`src/rtl/seg_scan_ctrl.sv`:
```
// Multiplexed 7-segment digit scanner with per-digit blanking and 16-level PWM.
// Outputs are registered and lag the internal scan counters by one clock.
module seg_scan_ctrl #(
  parameter int  NUM_DIGITS = 4,
  parameter int  PHASE_LEN  = 3125,
  parameter bit  ACTIVE_LOW = 1'b1,
  localparam int IDX_W      = $clog2(NUM_DIGITS)
) (
  input  logic                  clk,
  input  logic                  rst,
  input  logic                  en,
  input  logic [NUM_DIGITS-1:0] blank_mask,
  input  logic [3:0]            brightness,
  output logic [IDX_W-1:0]      digit_sel,
  output logic [NUM_DIGITS-1:0] anode,
  output logic                  frame_tick
);

  localparam int SUB_W = (PHASE_LEN > 1) ? $clog2(PHASE_LEN) : 1;

  logic [SUB_W-1:0]      sub_q, sub_d;
  logic [3:0]            phase_q, phase_d;
  logic [IDX_W-1:0]      idx_q, idx_d;
  logic [NUM_DIGITS-1:0] blank_sh_q, blank_sh_d;
  logic [3:0]            bright_sh_q, bright_sh_d;
  logic [IDX_W-1:0]      digit_sel_q, digit_sel_d;
  logic [NUM_DIGITS-1:0] anode_q, anode_d;
  logic                  frame_tick_q, frame_tick_d;
  logic [NUM_DIGITS-1:0] on_vec;
  logic                  slot_start;
  logic                  sub_last;

  // Next-state for counters and shadows, plus the registered output values
  always_comb begin
    sub_d        = sub_q;
    phase_d      = phase_q;
    idx_d        = idx_q;
    blank_sh_d   = blank_sh_q;
    bright_sh_d  = bright_sh_q;
    digit_sel_d  = digit_sel_q;
    frame_tick_d = 1'b0;
    on_vec       = {NUM_DIGITS{1'b0}};
    slot_start   = (sub_q == {SUB_W{1'b0}}) && (phase_q == 4'd0);
    sub_last     = (sub_q == SUB_W'(PHASE_LEN - 1));

    if (en) begin
      // Shadows load on slot entry and feed this cycle's anode decision directly,
      // so the first clock of a slot already uses the freshly sampled values.
      if (slot_start) begin
        blank_sh_d  = blank_mask;
        bright_sh_d = brightness;
      end else begin
        blank_sh_d  = blank_sh_q;
        bright_sh_d = bright_sh_q;
      end

      if (sub_last) begin
        sub_d   = {SUB_W{1'b0}};
        phase_d = phase_q + 4'd1;
        if (phase_q == 4'd15) begin
          if (idx_q == IDX_W'(NUM_DIGITS - 1)) begin
            idx_d = {IDX_W{1'b0}};
          end else begin
            idx_d = idx_q + IDX_W'(1);
          end
        end else begin
          idx_d = idx_q;
        end
      end else begin
        sub_d   = sub_q + SUB_W'(1);
        phase_d = phase_q;
        idx_d   = idx_q;
      end

      for (int i = 0; i < NUM_DIGITS; i++) begin
        on_vec[i] = (idx_q == IDX_W'(i)) && !blank_sh_d[i] && (phase_q < bright_sh_d);
      end

      digit_sel_d  = idx_q;
      frame_tick_d = (digit_sel_q == IDX_W'(NUM_DIGITS - 1)) && (idx_q == {IDX_W{1'b0}});
    end else begin
      digit_sel_d  = digit_sel_q;
      frame_tick_d = 1'b0;
    end

    if (ACTIVE_LOW) begin
      anode_d = ~on_vec;
    end else begin
      anode_d = on_vec;
    end
  end

  // State and output registers; reset parks the scan dark at digit 0
  always_ff @(posedge clk) begin
    if (rst) begin
      sub_q        <= {SUB_W{1'b0}};
      phase_q      <= 4'd0;
      idx_q        <= {IDX_W{1'b0}};
      blank_sh_q   <= {NUM_DIGITS{1'b1}};
      bright_sh_q  <= 4'd0;
      digit_sel_q  <= {IDX_W{1'b0}};
      anode_q      <= {NUM_DIGITS{ACTIVE_LOW}};
      frame_tick_q <= 1'b0;
    end else begin
      sub_q        <= sub_d;
      phase_q      <= phase_d;
      idx_q        <= idx_d;
      blank_sh_q   <= blank_sh_d;
      bright_sh_q  <= bright_sh_d;
      digit_sel_q  <= digit_sel_d;
      anode_q      <= anode_d;
      frame_tick_q <= frame_tick_d;
    end
  end

  assign digit_sel  = digit_sel_q;
  assign anode      = anode_q;
  assign frame_tick = frame_tick_q;

endmodule
```
`config.mk`:
```
export PLATFORM = ihp-sg13g2
export DESIGN_NAME = seg_scan_ctrl
export DESIGN_NICKNAME = d
export VERILOG_FILES = /design/src/rtl/seg_scan_ctrl.sv
export SDC_FILE = /design/constraint.sdc
export NUM_CORES = 1
export LEC_CHECK = 0
export BUFFER_PORTS_ARGS = -buffer_cell sg13g2_buf_4
export CAP_MARGIN = 15
export CORE_MARGIN = 22
export CORE_UTILIZATION = 30
export DETAILED_ROUTE_END_ITERATION = 6
export HOLD_SLACK_MARGIN = 0.08
export PLACE_DENSITY_LB_ADDON = 0.05
export SLEW_MARGIN = 30
export SYNTH_ARGS = -nofsm -noshare
export SYNTH_HDL_FRONTEND = slang
export SYNTH_SLANG_ARGS = --single-unit
export TNS_END_PERCENT = 1
```
`constraint.sdc`:
```
create_clock -name clk -period 1.2 [get_ports clk]
set_input_delay 0.18 -clock clk [delete_from_list [all_inputs] [get_ports clk]]
set_output_delay 0.18 -clock clk [all_outputs]
set_load 0.1 [all_outputs]
```
==> results of run 1 <==
-- placed cells by master (no fill, tap or decap), types with 3 or more instances in the layout --
master    netlist  final
nor2_1         21     20
nor2b_1         6      6
nor3_1          5      4
and4_1          3      3
buf_1           5     33
nand4_1         4      4
a21oi_1        10     10
dfrbpq_1       33     30
nand2_1        18     18
xor2_1          9      9
xnor2_1         9      9
mux2_1          6      6
buf_4           1     26
dfrbpq_2        0      3
inv_1           4     11
or2_1           6      6
nand3_1        10     10
nor3_2          2      3
tiehi           1     33
-- worst max-delay path by stage --
| stage | to | slack [ns] | cells after the start | start |
|---|---|---|---|---|
| 2_1_floorplan | anode[3] | 0.04 | 7 | phase_q[3] |
| 3_3_place_gp | idx_q[1] | 0.02 | 6 | sub_q[2] |
| 3_5_place_dp | anode[3] | -0.03 | 7 | sub_q[5] |
| 4_1_cts | anode[3] | -0.009 | 7 | sub_q[5] |
| 5_1_grt | anode[3] | -0.10 | 7 | phase_q[3] |
| 6_report | anode[3] | 0.003 | 7 | phase_q[3] |
-- power breakdown --
part	total, uW	switching [uW]	internal, uW
combinational	202	99.7	102
sequential	1500	15.3	1490
clock	588	296	292
total	2290	411	1880
-- stage by stage --
stage | instance area, um2 | worst slack [ns] | hold WS [ns] | setup TNS [ns] | cells
6_report | 3970 | 0.00281 | 0.134 | 0 | 270
5_1_grt | 3970 | -0.100 | 0.116 | -0.913 | 270
2_1_floorplan | 3340 | 0.0357 | 0.289 | 0 | 208
3_5_place_dp | 3740 | -0.0284 | 0.289 | -0.0678 | 249
3_3_place_gp | 3740 | 0.0244 | 0.284 | 0 | 249
4_1_cts | 3930 | -0.00851 | 0.0897 | -0.00851 | 268
-- routing by layer --
layer | share of wire [%] | global-route usage, % | vias to the layer above
Metal5 | 0 | 0 | -
Metal4 | 1.3 | 0.0217 | 0
Metal3 | 41 | 5.82 | 15
Metal2 | 57 | 10.7 | 574
Metal1 | - | - | 773
-- repair_timing --
| item | 4_1_cts | 5_1_grt |
|---|---|---|
| setup endpoints to repair | 10 | 16 |
| setup buffers | 3 | 1 |
| resized for setup | 2 | 4 |
| pin swaps | 2 | 7 |
| hold endpoints to repair | 0 | 1 |
| hold buffers | 0 | 1 |
-- flip-flops by register name, indices dropped and copies added (netlist names) --
signal / cells
sub_q: 12
anode: 4
blank_sh_q: 4
bright_sh_q: 4
phase_q: 4
digit_sel: 2
idx_q: 2
frame_tick: 1
-- cell type report --
type / count / area [um2]
repair buffers: 53 / 521
clock inverters: 7 / 38.1
fillers: 648 / 5980
tie cells: 33 / 240
multi-input cells: 130 / 1390
flip-flops and latches: 33 / 1620
inverters: 5 / 29.0
clock buffers: 9 / 131
-- cell families after synthesis --
kind of cell              share of synthesized area (%)
AOI/OAI and AO/OA                                  4.91
buffers and inverters                              3.33
xor gates and xnor gates                           8.41
and+or+nand+nor                                    27.6
DFF                                                52.0
other                                             0.234
muxes                                              3.50
-- worst register-to-register path, delay by kind of cell (launching register included) --
family	cells	stage delay (ns)
and+or+nand+nor	5	0.59
buffers and inverters	1	0.13
DFF	1	0.19
muxes	1	0.16
==> metrics.md, run 1 <==
| Metric | Value |
|---|---|
| Outcome | `complete, no violations` |
| Crit Path Class | `reg2reg` |
| Ant diodes | `0` |
| DRC viols | `0` |
| Root Buffer | `buf_4` |
| Buf+Inv Stages, Crit Path | `1` |
| Clock Skews | `about 0.0039 ns` |
| Area Overhead vs Synth | `27.8%` |
| Worst Path Required | `between 1 and 1.5 ns` |
| Clock slew at reported path FFs | `0.04 ns` |
| DIE AREA | `between 0.02 and 0.025 mm2` |
| Synth top area share | `~52%` |
| Critical path, cell by cell | `nor4_2, nand4_1, nor2_2, buf_2, mux2_1, nor2b_1, nand3_1` |
| Vias in the first global route | `approximately 1,400` |
| Fmax | `835 MHz` |
| Drt wl/cell | `about 21 um` |
| Slew @ Worst Pin | `0.288 ns` |
| Drt first pass iters | `4` |
| Die width | `146 um` |
| Vias | `approximately 1,400` |
| Top cells by area, synth | `dfrbpq_1 52%, nor2_1 4.9%, nand2_1 4.2%, xnor2_1 4.2%, xor2_1 4.2%` |
| Delay of the slowest critical-path stage | `around 0.19 ns` |
| Final period utilization | `99.8%` |
| Metal4 WL | `just over 70 um` |
| Synth Area per Inst | `approximately 18 um2` |
| CP startpoint kind | `flip-flop` |
| Slew headroom | `88.5%` |
| Worst-path fanout max | `5` |
| Slowest cell on crit path | `dfrbpq_2` |
| Min Clock Period, post-route | `roughly 1.2 ns` |
| CTS tree | `built` |
| P_leak | `slightly below 0.4 uW` |
| Routed length on Metal3 | `2290 um` |
| HPWL Detailed | `4340 um` |
| Post-synthesis sequential area ratio | `a little over half` |
| Largest net degree at the start of global routing | `9` |
| Worst r2r src | `phase_q[3]` |
| Max-fanout violation count | `0` |
| RSZ-0062 raised after global routing | `true` |
| Detailed-route wire length | `5550 um` |
| Tot GR Track Use | `under 10%` |
| Primary FF master, synth | `dfrbpq_1` |
| Crit. End Element | `flip-flop` |
| Final ANT Viol Nets | `0` |
| Drt via density | `5.04` |
| Total CTS buffers | `9` |
| H-tree depth | `3` |
| Clock latency on the worst-skew pair | `roughly 0.23 ns` |
| Share of layout cells above drive strength 1 | `15.9%` |
| Core ar. | `between 0.009 and 0.01 mm2` |
| Gr ovfl total | `0` |
| Final Util | `around two fifths` |
| Die span in y | `about 150 um` |
| Number of max-cap violations | `0` |
| Seq cells post-synth | `33` |
| Final net count | `between 200 and 300` |
| Final GP Congestion | `0.485` |
| Rows | `26` |
| DRT Metal2 WL | `3180 um` |
| Worst reg-to-reg setup slack | `0.003 ns` |
| Syn Std Cell Area | `about 0.0031 mm2` |
| Crit path DAT | `about 1.3 ns` |
| Post-synthesis cell count | `between 150 and 200` |
| Initial antenna violation count | `0` |
| WHS Path Cells | `3` |
| Max Transition Viols Final | `0` |
| # IOs | `18` |
| Cell Pwr Density | `577 mW/mm2` |
| Yosys warnings | `1` |
| Most common cell in the netlist | `dfrbpq_1` |
| Count of final hold-check violations | `0` |
| DRT iter0 DRCs | `between 80 and 90` |
| Reg2Reg Depth | `7` |
| CP delay by family, top | `simple AND/OR/NAND/NOR gates` |
| Yosys cell types | `34` |
| Initial Utilization | `31.2%` |
| Post-synth top cells | `33 x dfrbpq_1, 21 x nor2_1, 18 x nand2_1, 10 x a21oi_1, 10 x nand3_1` |
| Worst vdd ir | `roughly 6.6 mV` |
| Tap Count | `0` |
| HP Start | `brightness[2]` |
| Worst Hold Class | `in2reg` |
| Port Buffer Count | `17` |
| Post-synth top area cell | `dfrbpq_1` |
| Min-Delay Endpoint | `bright_sh_q[2]` |
| First-pass GRT wire length | `around 9000 um` |
| R2r endpoint | `anode[3]` |
| Clk sink count | `33` |
| Buffer depth of the longest clock path | `2` |
| Final Setup Violations | `0` |
| Power, Total | `2290 uW` |
Note: power is estimated with default switching activity, not from simulation.
==> run 2, diff against run 1 <==
REMOVE_ABC_BUFFERS = 1   (was not set)
==> metrics.md, run 2 (synthesis gave the netlist of run 1 again) <==
| Metric | Value |
|---|---|
| Tot GR Track Use | `4.09% (was 3.98%)` |
| Number of max-cap violations | `0 (unchanged)` |
| Final net count | `271 (was 276)` |
| Slew headroom | `92.6% (was 88.5%)` |
| Clk sink count | `33 (unchanged)` |
| Crit path DAT | `1.31 ns (about the same)` |
| Register name with the most flops | `sub_q (unchanged)` |
| Min Clock Period, post-route | `1.21 ns (was 1.20 ns)` |
| H-tree depth | `3 (unchanged)` |
| Max-fanout violation count | `0 (unchanged)` |
| Crit path from | `phase_q[3] (unchanged)` |
| Worst r2r src | `phase_q[3] (unchanged)` |
| Largest net degree at the start of global routing | `9 (unchanged)` |
| Fmax | `823 MHz (was 835 MHz)` |
| P_leak | `0.387 uW (was 0.386 uW)` |
| Delay of the slowest critical-path stage | `0.20 ns (was 0.19 ns)` |
| First-pass GRT wire length | `9610 um (was 9130 um)` |
| Gate power share | `8.5% (was 8.8%)` |
| DRC viols | `0 (unchanged)` |
| Ant diodes | `0 (unchanged)` |
| Total CTS buffers | `9 (unchanged)` |
| Worst-path fanout max | `6 (was 5)` |
| Buffer depth of the longest clock path | `2 (unchanged)` |
| Die width | `146 um (unchanged)` |
| Drt wl/cell | `21.6 um (was 20.5 um)` |
| CP startpoint kind | `flip-flop (unchanged)` |
| Core ar. | `0.00995 mm2 (unchanged)` |
| Final Util | `39.3% (was 39.9%)` |
| Gr ovfl total | `0 (unchanged)` |
| DIE AREA | `0.0212 mm2 (unchanged)` |
| Power, Total | `2290 uW (about the same)` |
| RSZ-0062 raised after global routing | `true (unchanged)` |
| Slew @ Worst Pin | `0.186 ns (was 0.288 ns)` |
| Root Buffer | `buf_4 (unchanged)` |
| Clock power frac | `25.9% (was 25.7%)` |
| Int Power | `1870 uW (was 1880 uW)` |
| Slowest cell on crit path | `dfrbpq_2 (unchanged)` |
| HP Start | `rst (was brightness[2])` |
| DRT iter0 DRCs | `75 (was 83)` |
| Drt first pass iters | `4 (unchanged)` |
| Tap Count | `0 (unchanged)` |
| Initial antenna violation count | `0 (unchanged)` |
| Share of layout cells above drive strength 1 | `15.8% (was 15.9%)` |
| Rows | `26 (unchanged)` |
| Count of final hold-check violations | `0 (unchanged)` |
| Area Overhead vs Synth | `26.1% (was 27.8%)` |
| Clock latency on the worst-skew pair | `0.23 ns (about the same)` |
| Fillers | `665 (was 648)` |
| Multi-input gate area | `0.00138 mm2 (was 0.00139 mm2)` |
| Commonest non-fill, non-tap cell in the layout | `tiehi` |
| Initial Utilization | `31.2% (unchanged)` |
| Clock Skews | `0.00666 ns (was 0.00387 ns)` |
| Vias | `1,385 (was 1,362)` |
| Port Buffer Count | `17 (unchanged)` |
| Outcome | `complete, but fails checks (was complete, no violations)` |
| Worst Hold Class | `in2reg (unchanged)` |
| Final Setup Violations | `2 (was 0)` |
| Hold_buf cts | `0 (unchanged)` |
| Cell Pwr Density | `585 mW/mm2 (was 577 mW/mm2)` |
| Post-route worst setup slack | `-0.0145 ns (was 0.00281 ns)` |
| CTS tree | `built (unchanged)` |
| Worst vdd ir | `5.04 mV (was 6.57 mV)` |
| Die span in y | `146 um (unchanged)` |
| Worst Path Required | `1.29 ns (was 1.31 ns)` |
| Crit Path Class | `reg2reg (unchanged)` |
| Final period utilization | `101% (was 99.8%)` |
| Switch share | `18.2% (was 17.9%)` |
| Sw Pwr | `416 uW (was 411 uW)` |
| Sequential power share | `65.5% (was 65.6%)` |
| Max Transition Viols Final | `0 (unchanged)` |
| Commonest cells after routing, fill and taps aside | `33 x tiehi, 30 x dfrbpq_1, 28 x buf_1, 26 x buf_4, 21 x nor2_1 (was 33 x tiehi, 33 x buf_1, 30 x dfrbpq_1, 26 x buf_4, 20 x nor2_1)` |
| Clock slew at reported path FFs | `0.05 ns (was 0.04 ns)` |
| Critical path, cell by cell | `nor4_2, nand4_1, nor2_2, buf_1, a21o_2, a21o_2, nand4_1 (was nor4_2, nand4_1, nor2_2, buf_2, mux2_1, nor2b_1, nand3_1)` |
| HPWL Detailed | `4350 um (was 4340 um)` |
| Final ANT Viol Nets | `0 (unchanged)` |
| Largest register FFs | `12 (unchanged)` |
| Vias in the first global route | `1,566 (was 1,449)` |
| Crit. End Element | `flip-flop (unchanged)` |
| Failing checks | `negative setup slack` |
| # IOs | `18 (unchanged)` |
| Detailed-route wire length | `5720 um (was 5550 um)` |
| Drt via density | `5.23 (was 5.04)` |
| DP Worst Slack | `-0.0695 ns (was -0.0284 ns)` |
| Final GP Congestion | `0.497 (was 0.485)` |
| Reg area | `0.00162 mm2 (unchanged)` |
==> run 2: changes by cell type in the layout (fill, tap and decap cells not counted), sizes merged <==
cell	delta
buf	-4
dlygate4sd3	-1
==> run 2: routing by layer <==
metal | global-route usage, % | vias up | wire length [um]
Metal5 | 0 | - | 8
Metal4 | 0 | 3 | 43
Metal3 | 6.58 | 15 | 2570
Metal2 | 10.2 | 606 | 3100
Metal1 | - | 761 | -
==> run 2: critical path: cells and delay by family, from the launching register on <==
kind | cells | cell delay (ns)
buffers and inverters | 1 | 0.10
AOI/OAI and AO/OA | 2 | 0.20
and+or+nand+nor | 4 | 0.58
DFF | 1 | 0.20
==> run 2: power groups by stage <==
stage	registers (uW)	logic [uW]	clock network, uW
detailed placement	1520	186	0
floorplan	1520	109	0
global route	1500	218	664
global placement	1520	184	0
CTS	1500	193	614
finish	1500	195	594
==> run 2: timing repair <==
item,CTS,global route
setup buffers,4,1
gates resized for setup,1,3
endpoints found under the setup margin,10,15
pin swaps,5,8
==> run 2: final timing paths <==
check / end / slack [ns] / cells after the start
setup reg to reg: anode[2] / -0.01 / 7
hold / removal: idx_q[1] / 0.12 / 2
hold reg to reg: frame_tick / 0.30 / 1
setup / recovery: anode[2] / -0.01 / 7
==> run 2: layout make-up <==
class	count	area share, %
Clock buffer	9	3.34
Clock inverter	7	0.973
Inverter	5	0.741
Multi-Input combinational cell	130	35.2
Sequential cell	33	41.4
Tie cell	33	6.12
Timing Repair Buffer	48	12.2
==> run 2: metrics by stage <==
step                hold WS [ns]  area [um2]  setup TNS, ns  instances
detailed placement         0.289        3710         -0.465        245
floorplan                  0.233        3260         -0.255        201
CTS                        0.113        3910        -0.0432        265
global route               0.113        3920          -1.07        265
finish                     0.119        3920        -0.0232        265
global placement           0.286        3710         -0.232        245
==> run 3, diff against run 2 <==
CORE_UTILIZATION = 36   (was 30)
==> metrics.md, run 3 (synthesis gave the netlist of run 1 again) <==
| Metric | Value |
|---|---|
| Max Transition Viols Final | `0 (unchanged)` |
| Clock slew at reported path FFs | `0.04 ns (was 0.05 ns)` |
| # IOs | `18 (unchanged)` |
| Final GP Congestion | `0.492 (was 0.497)` |
| Vias in the first global route | `1,455 (was 1,566)` |
| CP startpoint kind | `flip-flop (unchanged)` |
| HPWL Detailed | `4100 um (was 4350 um)` |
| Slew headroom | `87.4% (was 92.6%)` |
| Share of layout cells above drive strength 1 | `17.6% (was 15.8%)` |
| Min Clock Period, post-route | `1.19 ns (was 1.21 ns)` |
| Commonest non-fill, non-tap cell in the layout | `tiehi (unchanged)` |
| Metal2 Resource Use GR | `10.9% (was 10.2%)` |
| H-tree depth | `3 (unchanged)` |
| Number of max-cap violations | `0 (unchanged)` |
| Power, Total | `2260 uW (was 2290 uW)` |
| Count of final hold-check violations | `0 (unchanged)` |
| DRT iter0 DRCs | `51 (was 75)` |
| RSZ-0062 raised after global routing | `true (unchanged)` |
| Gr ovfl total | `0 (unchanged)` |
| Total CTS buffers | `9 (unchanged)` |
| Root Buffer | `buf_4 (unchanged)` |
| Crit. End Element | `flip-flop (unchanged)` |
| Critical path, cell by cell | `nor4_2, nand4_1, buf_2, nor2_2, buf_2, mux2_1, nor2b_1, nand3_1 (was nor4_2, nand4_1, nor2_2, buf_1, a21o_2, a21o_2, nand4_1)` |
| Hold_buf cts | `0 (unchanged)` |
| Register name with the most flops | `sub_q (unchanged)` |
| Initial antenna violation count | `0 (unchanged)` |
| Clock Skews | `0.00592 ns (was 0.00666 ns)` |
| Final std cells w/o fill | `262 (was 265)` |
| Tot GR Track Use | `4.21% (was 4.09%)` |
| Vias | `1,334 (was 1,385)` |
| Delay of the slowest critical-path stage | `0.20 ns (about the same)` |
| Initial Utilization | `37.0% (was 31.2%)` |
| Metal3 GRT Util | `6.46% (was 6.58%)` |
| First-pass GRT wire length | `8780 um (was 9610 um)` |
| Crit Path Class | `reg2reg (unchanged)` |
| CTS tree | `built (unchanged)` |
| Final period utilization | `98.9% (was 101%)` |
| Clock latency on the worst-skew pair | `0.22 ns (was 0.23 ns)` |
| Commonest cells after routing, fill and taps aside | `33 x tiehi, 28 x dfrbpq_1, 26 x buf_4, 25 x buf_1, 20 x nor2_1 (was 33 x tiehi, 30 x dfrbpq_1, 28 x buf_1, 26 x buf_4, 21 x nor2_1)` |
| Cell Pwr Density | `578 mW/mm2 (was 585 mW/mm2)` |
| Final Setup Violations | `0 (was 2)` |
| Largest register FFs | `12 (unchanged)` |
| Final Util | `46.5% (was 39.3%)` |
| Slowest cell on crit path | `dfrbpq_2 (unchanged)` |
| Dpl cells | `241 (was 245)` |
| Final net count | `268 (was 271)` |
| Detailed-route wire length | `5160 um (was 5720 um)` |
| Clk sink count | `33 (unchanged)` |
| CP dominant cell by count | `buf_2` |
| Port Buffer Count | `17 (unchanged)` |
| Rows | `24 (was 26)` |
| DIE AREA | `0.0187 mm2 (was 0.0212 mm2)` |
| Die span in y | `137 um (was 146 um)` |
| P_leak | `0.292 uW (was 0.387 uW)` |
| Drt via density | `5.09 (was 5.23)` |
| Ant diodes | `0 (unchanged)` |
| Slew @ Worst Pin | `0.316 ns (was 0.186 ns)` |
| Outcome | `complete, no violations (was complete, but fails checks)` |
| Largest net degree at the start of global routing | `9 (unchanged)` |
| Drt first pass iters | `4 (unchanged)` |
| Max-fanout violation count | `0 (unchanged)` |
| Worst vdd ir | `4.22 mV (was 5.04 mV)` |
| Fmax | `843 MHz (was 823 MHz)` |
| DRC viols | `0 (unchanged)` |
| Metal4 Use GR | `0% (unchanged)` |
| Worst Path Required | `1.30 ns (was 1.29 ns)` |
| Final ANT Viol Nets | `0 (unchanged)` |
| Worst-path fanout max | `4 (was 6)` |
| Worst Hold Class | `in2reg (unchanged)` |
| Drt wl/cell | `19.7 um (was 21.6 um)` |
| Buffer depth of the longest clock path | `2 (unchanged)` |
| Crit path DAT | `1.29 ns (was 1.31 ns)` |
| Tap Count | `0 (unchanged)` |
| Area Overhead vs Synth | `25.8% (was 26.1%)` |
| Core ar. | `0.00840 mm2 (was 0.00995 mm2)` |
| Busiest grt layer | `Metal2 (unchanged)` |
| Die width | `137 um (was 146 um)` |
| Buf+Inv Stages, Crit Path | `2 (was 1)` |
| CP delay by family, top | `simple AND/OR/NAND/NOR gates (unchanged)` |
## run 3: changes by cell type in the layout (fill, tap and decap cells not counted), sizes merged
cell | before | now
buf | 57 | 54
## run 3: where the power goes
group | internal (uW) | switching (uW) | total [uW]
registers | 1490 | 14.2 | 1500
logic | 92.8 | 96.7 | 189
clock network | 292 | 273 | 565
## run 3: per-layer routing
metal,wire [um],vias up
Metal1,-,757
Metal2,2870,565
Metal3,2210,12
Metal4,89,0
Metal5,0,-
## run 3: final cells by class
type / instances / area (um2)
clock buffers: 9 / 131
clock inverters: 7 / 38.1
fillers: 535 / 4500
inverters: 5 / 29.0
multi-input cells: 130 / 1390
flip-flops and latches: 33 / 1630
tie cells: 33 / 240
repair buffers: 45 / 455
## run 3: worst paths after layout
check / start / endpoint / slack, ns / cells after the start
hold / removal: rst / phase_q[0] / 0.12 / 2
setup reg to reg: sub_q[5] / anode[3] / 0.01 / 8
setup / recovery: sub_q[5] / anode[3] / 0.01 / 8
hold reg to reg: digit_sel[1] / frame_tick / 0.30 / 1
## run 3: timing repair
| action | 4_1_cts | 5_1_grt |
|---|---|---|
| endpoints found under the setup margin | 6 | 16 |
| setup buffers | 2 | 3 |
| gates resized for setup | 2 | 7 |
| pin swaps | 2 | 6 |
| cloned | 0 | 0 |
## run 3: worst register-to-register path, delay by kind of cell, from the launching register on
kind,cells,stage delay [ns]
and+or+nand+nor,5,0.48
buffers and inverters,2,0.22
DFF,1,0.20
muxes,1,0.16
## run 3: metrics by stage
stage	instance area, um2	worst slack [ns]	hold WS (ns)	setup TNS [ns]
floorplan	3260	-0.0638	0.233	-0.255
global placement	3680	0.0168	0.293	0
detailed placement	3680	-0.0276	0.295	-0.0390
CTS	3860	0.00219	0.119	0
global route	3910	-0.0890	0.110	-0.844
finish	3910	0.0134	0.124	0
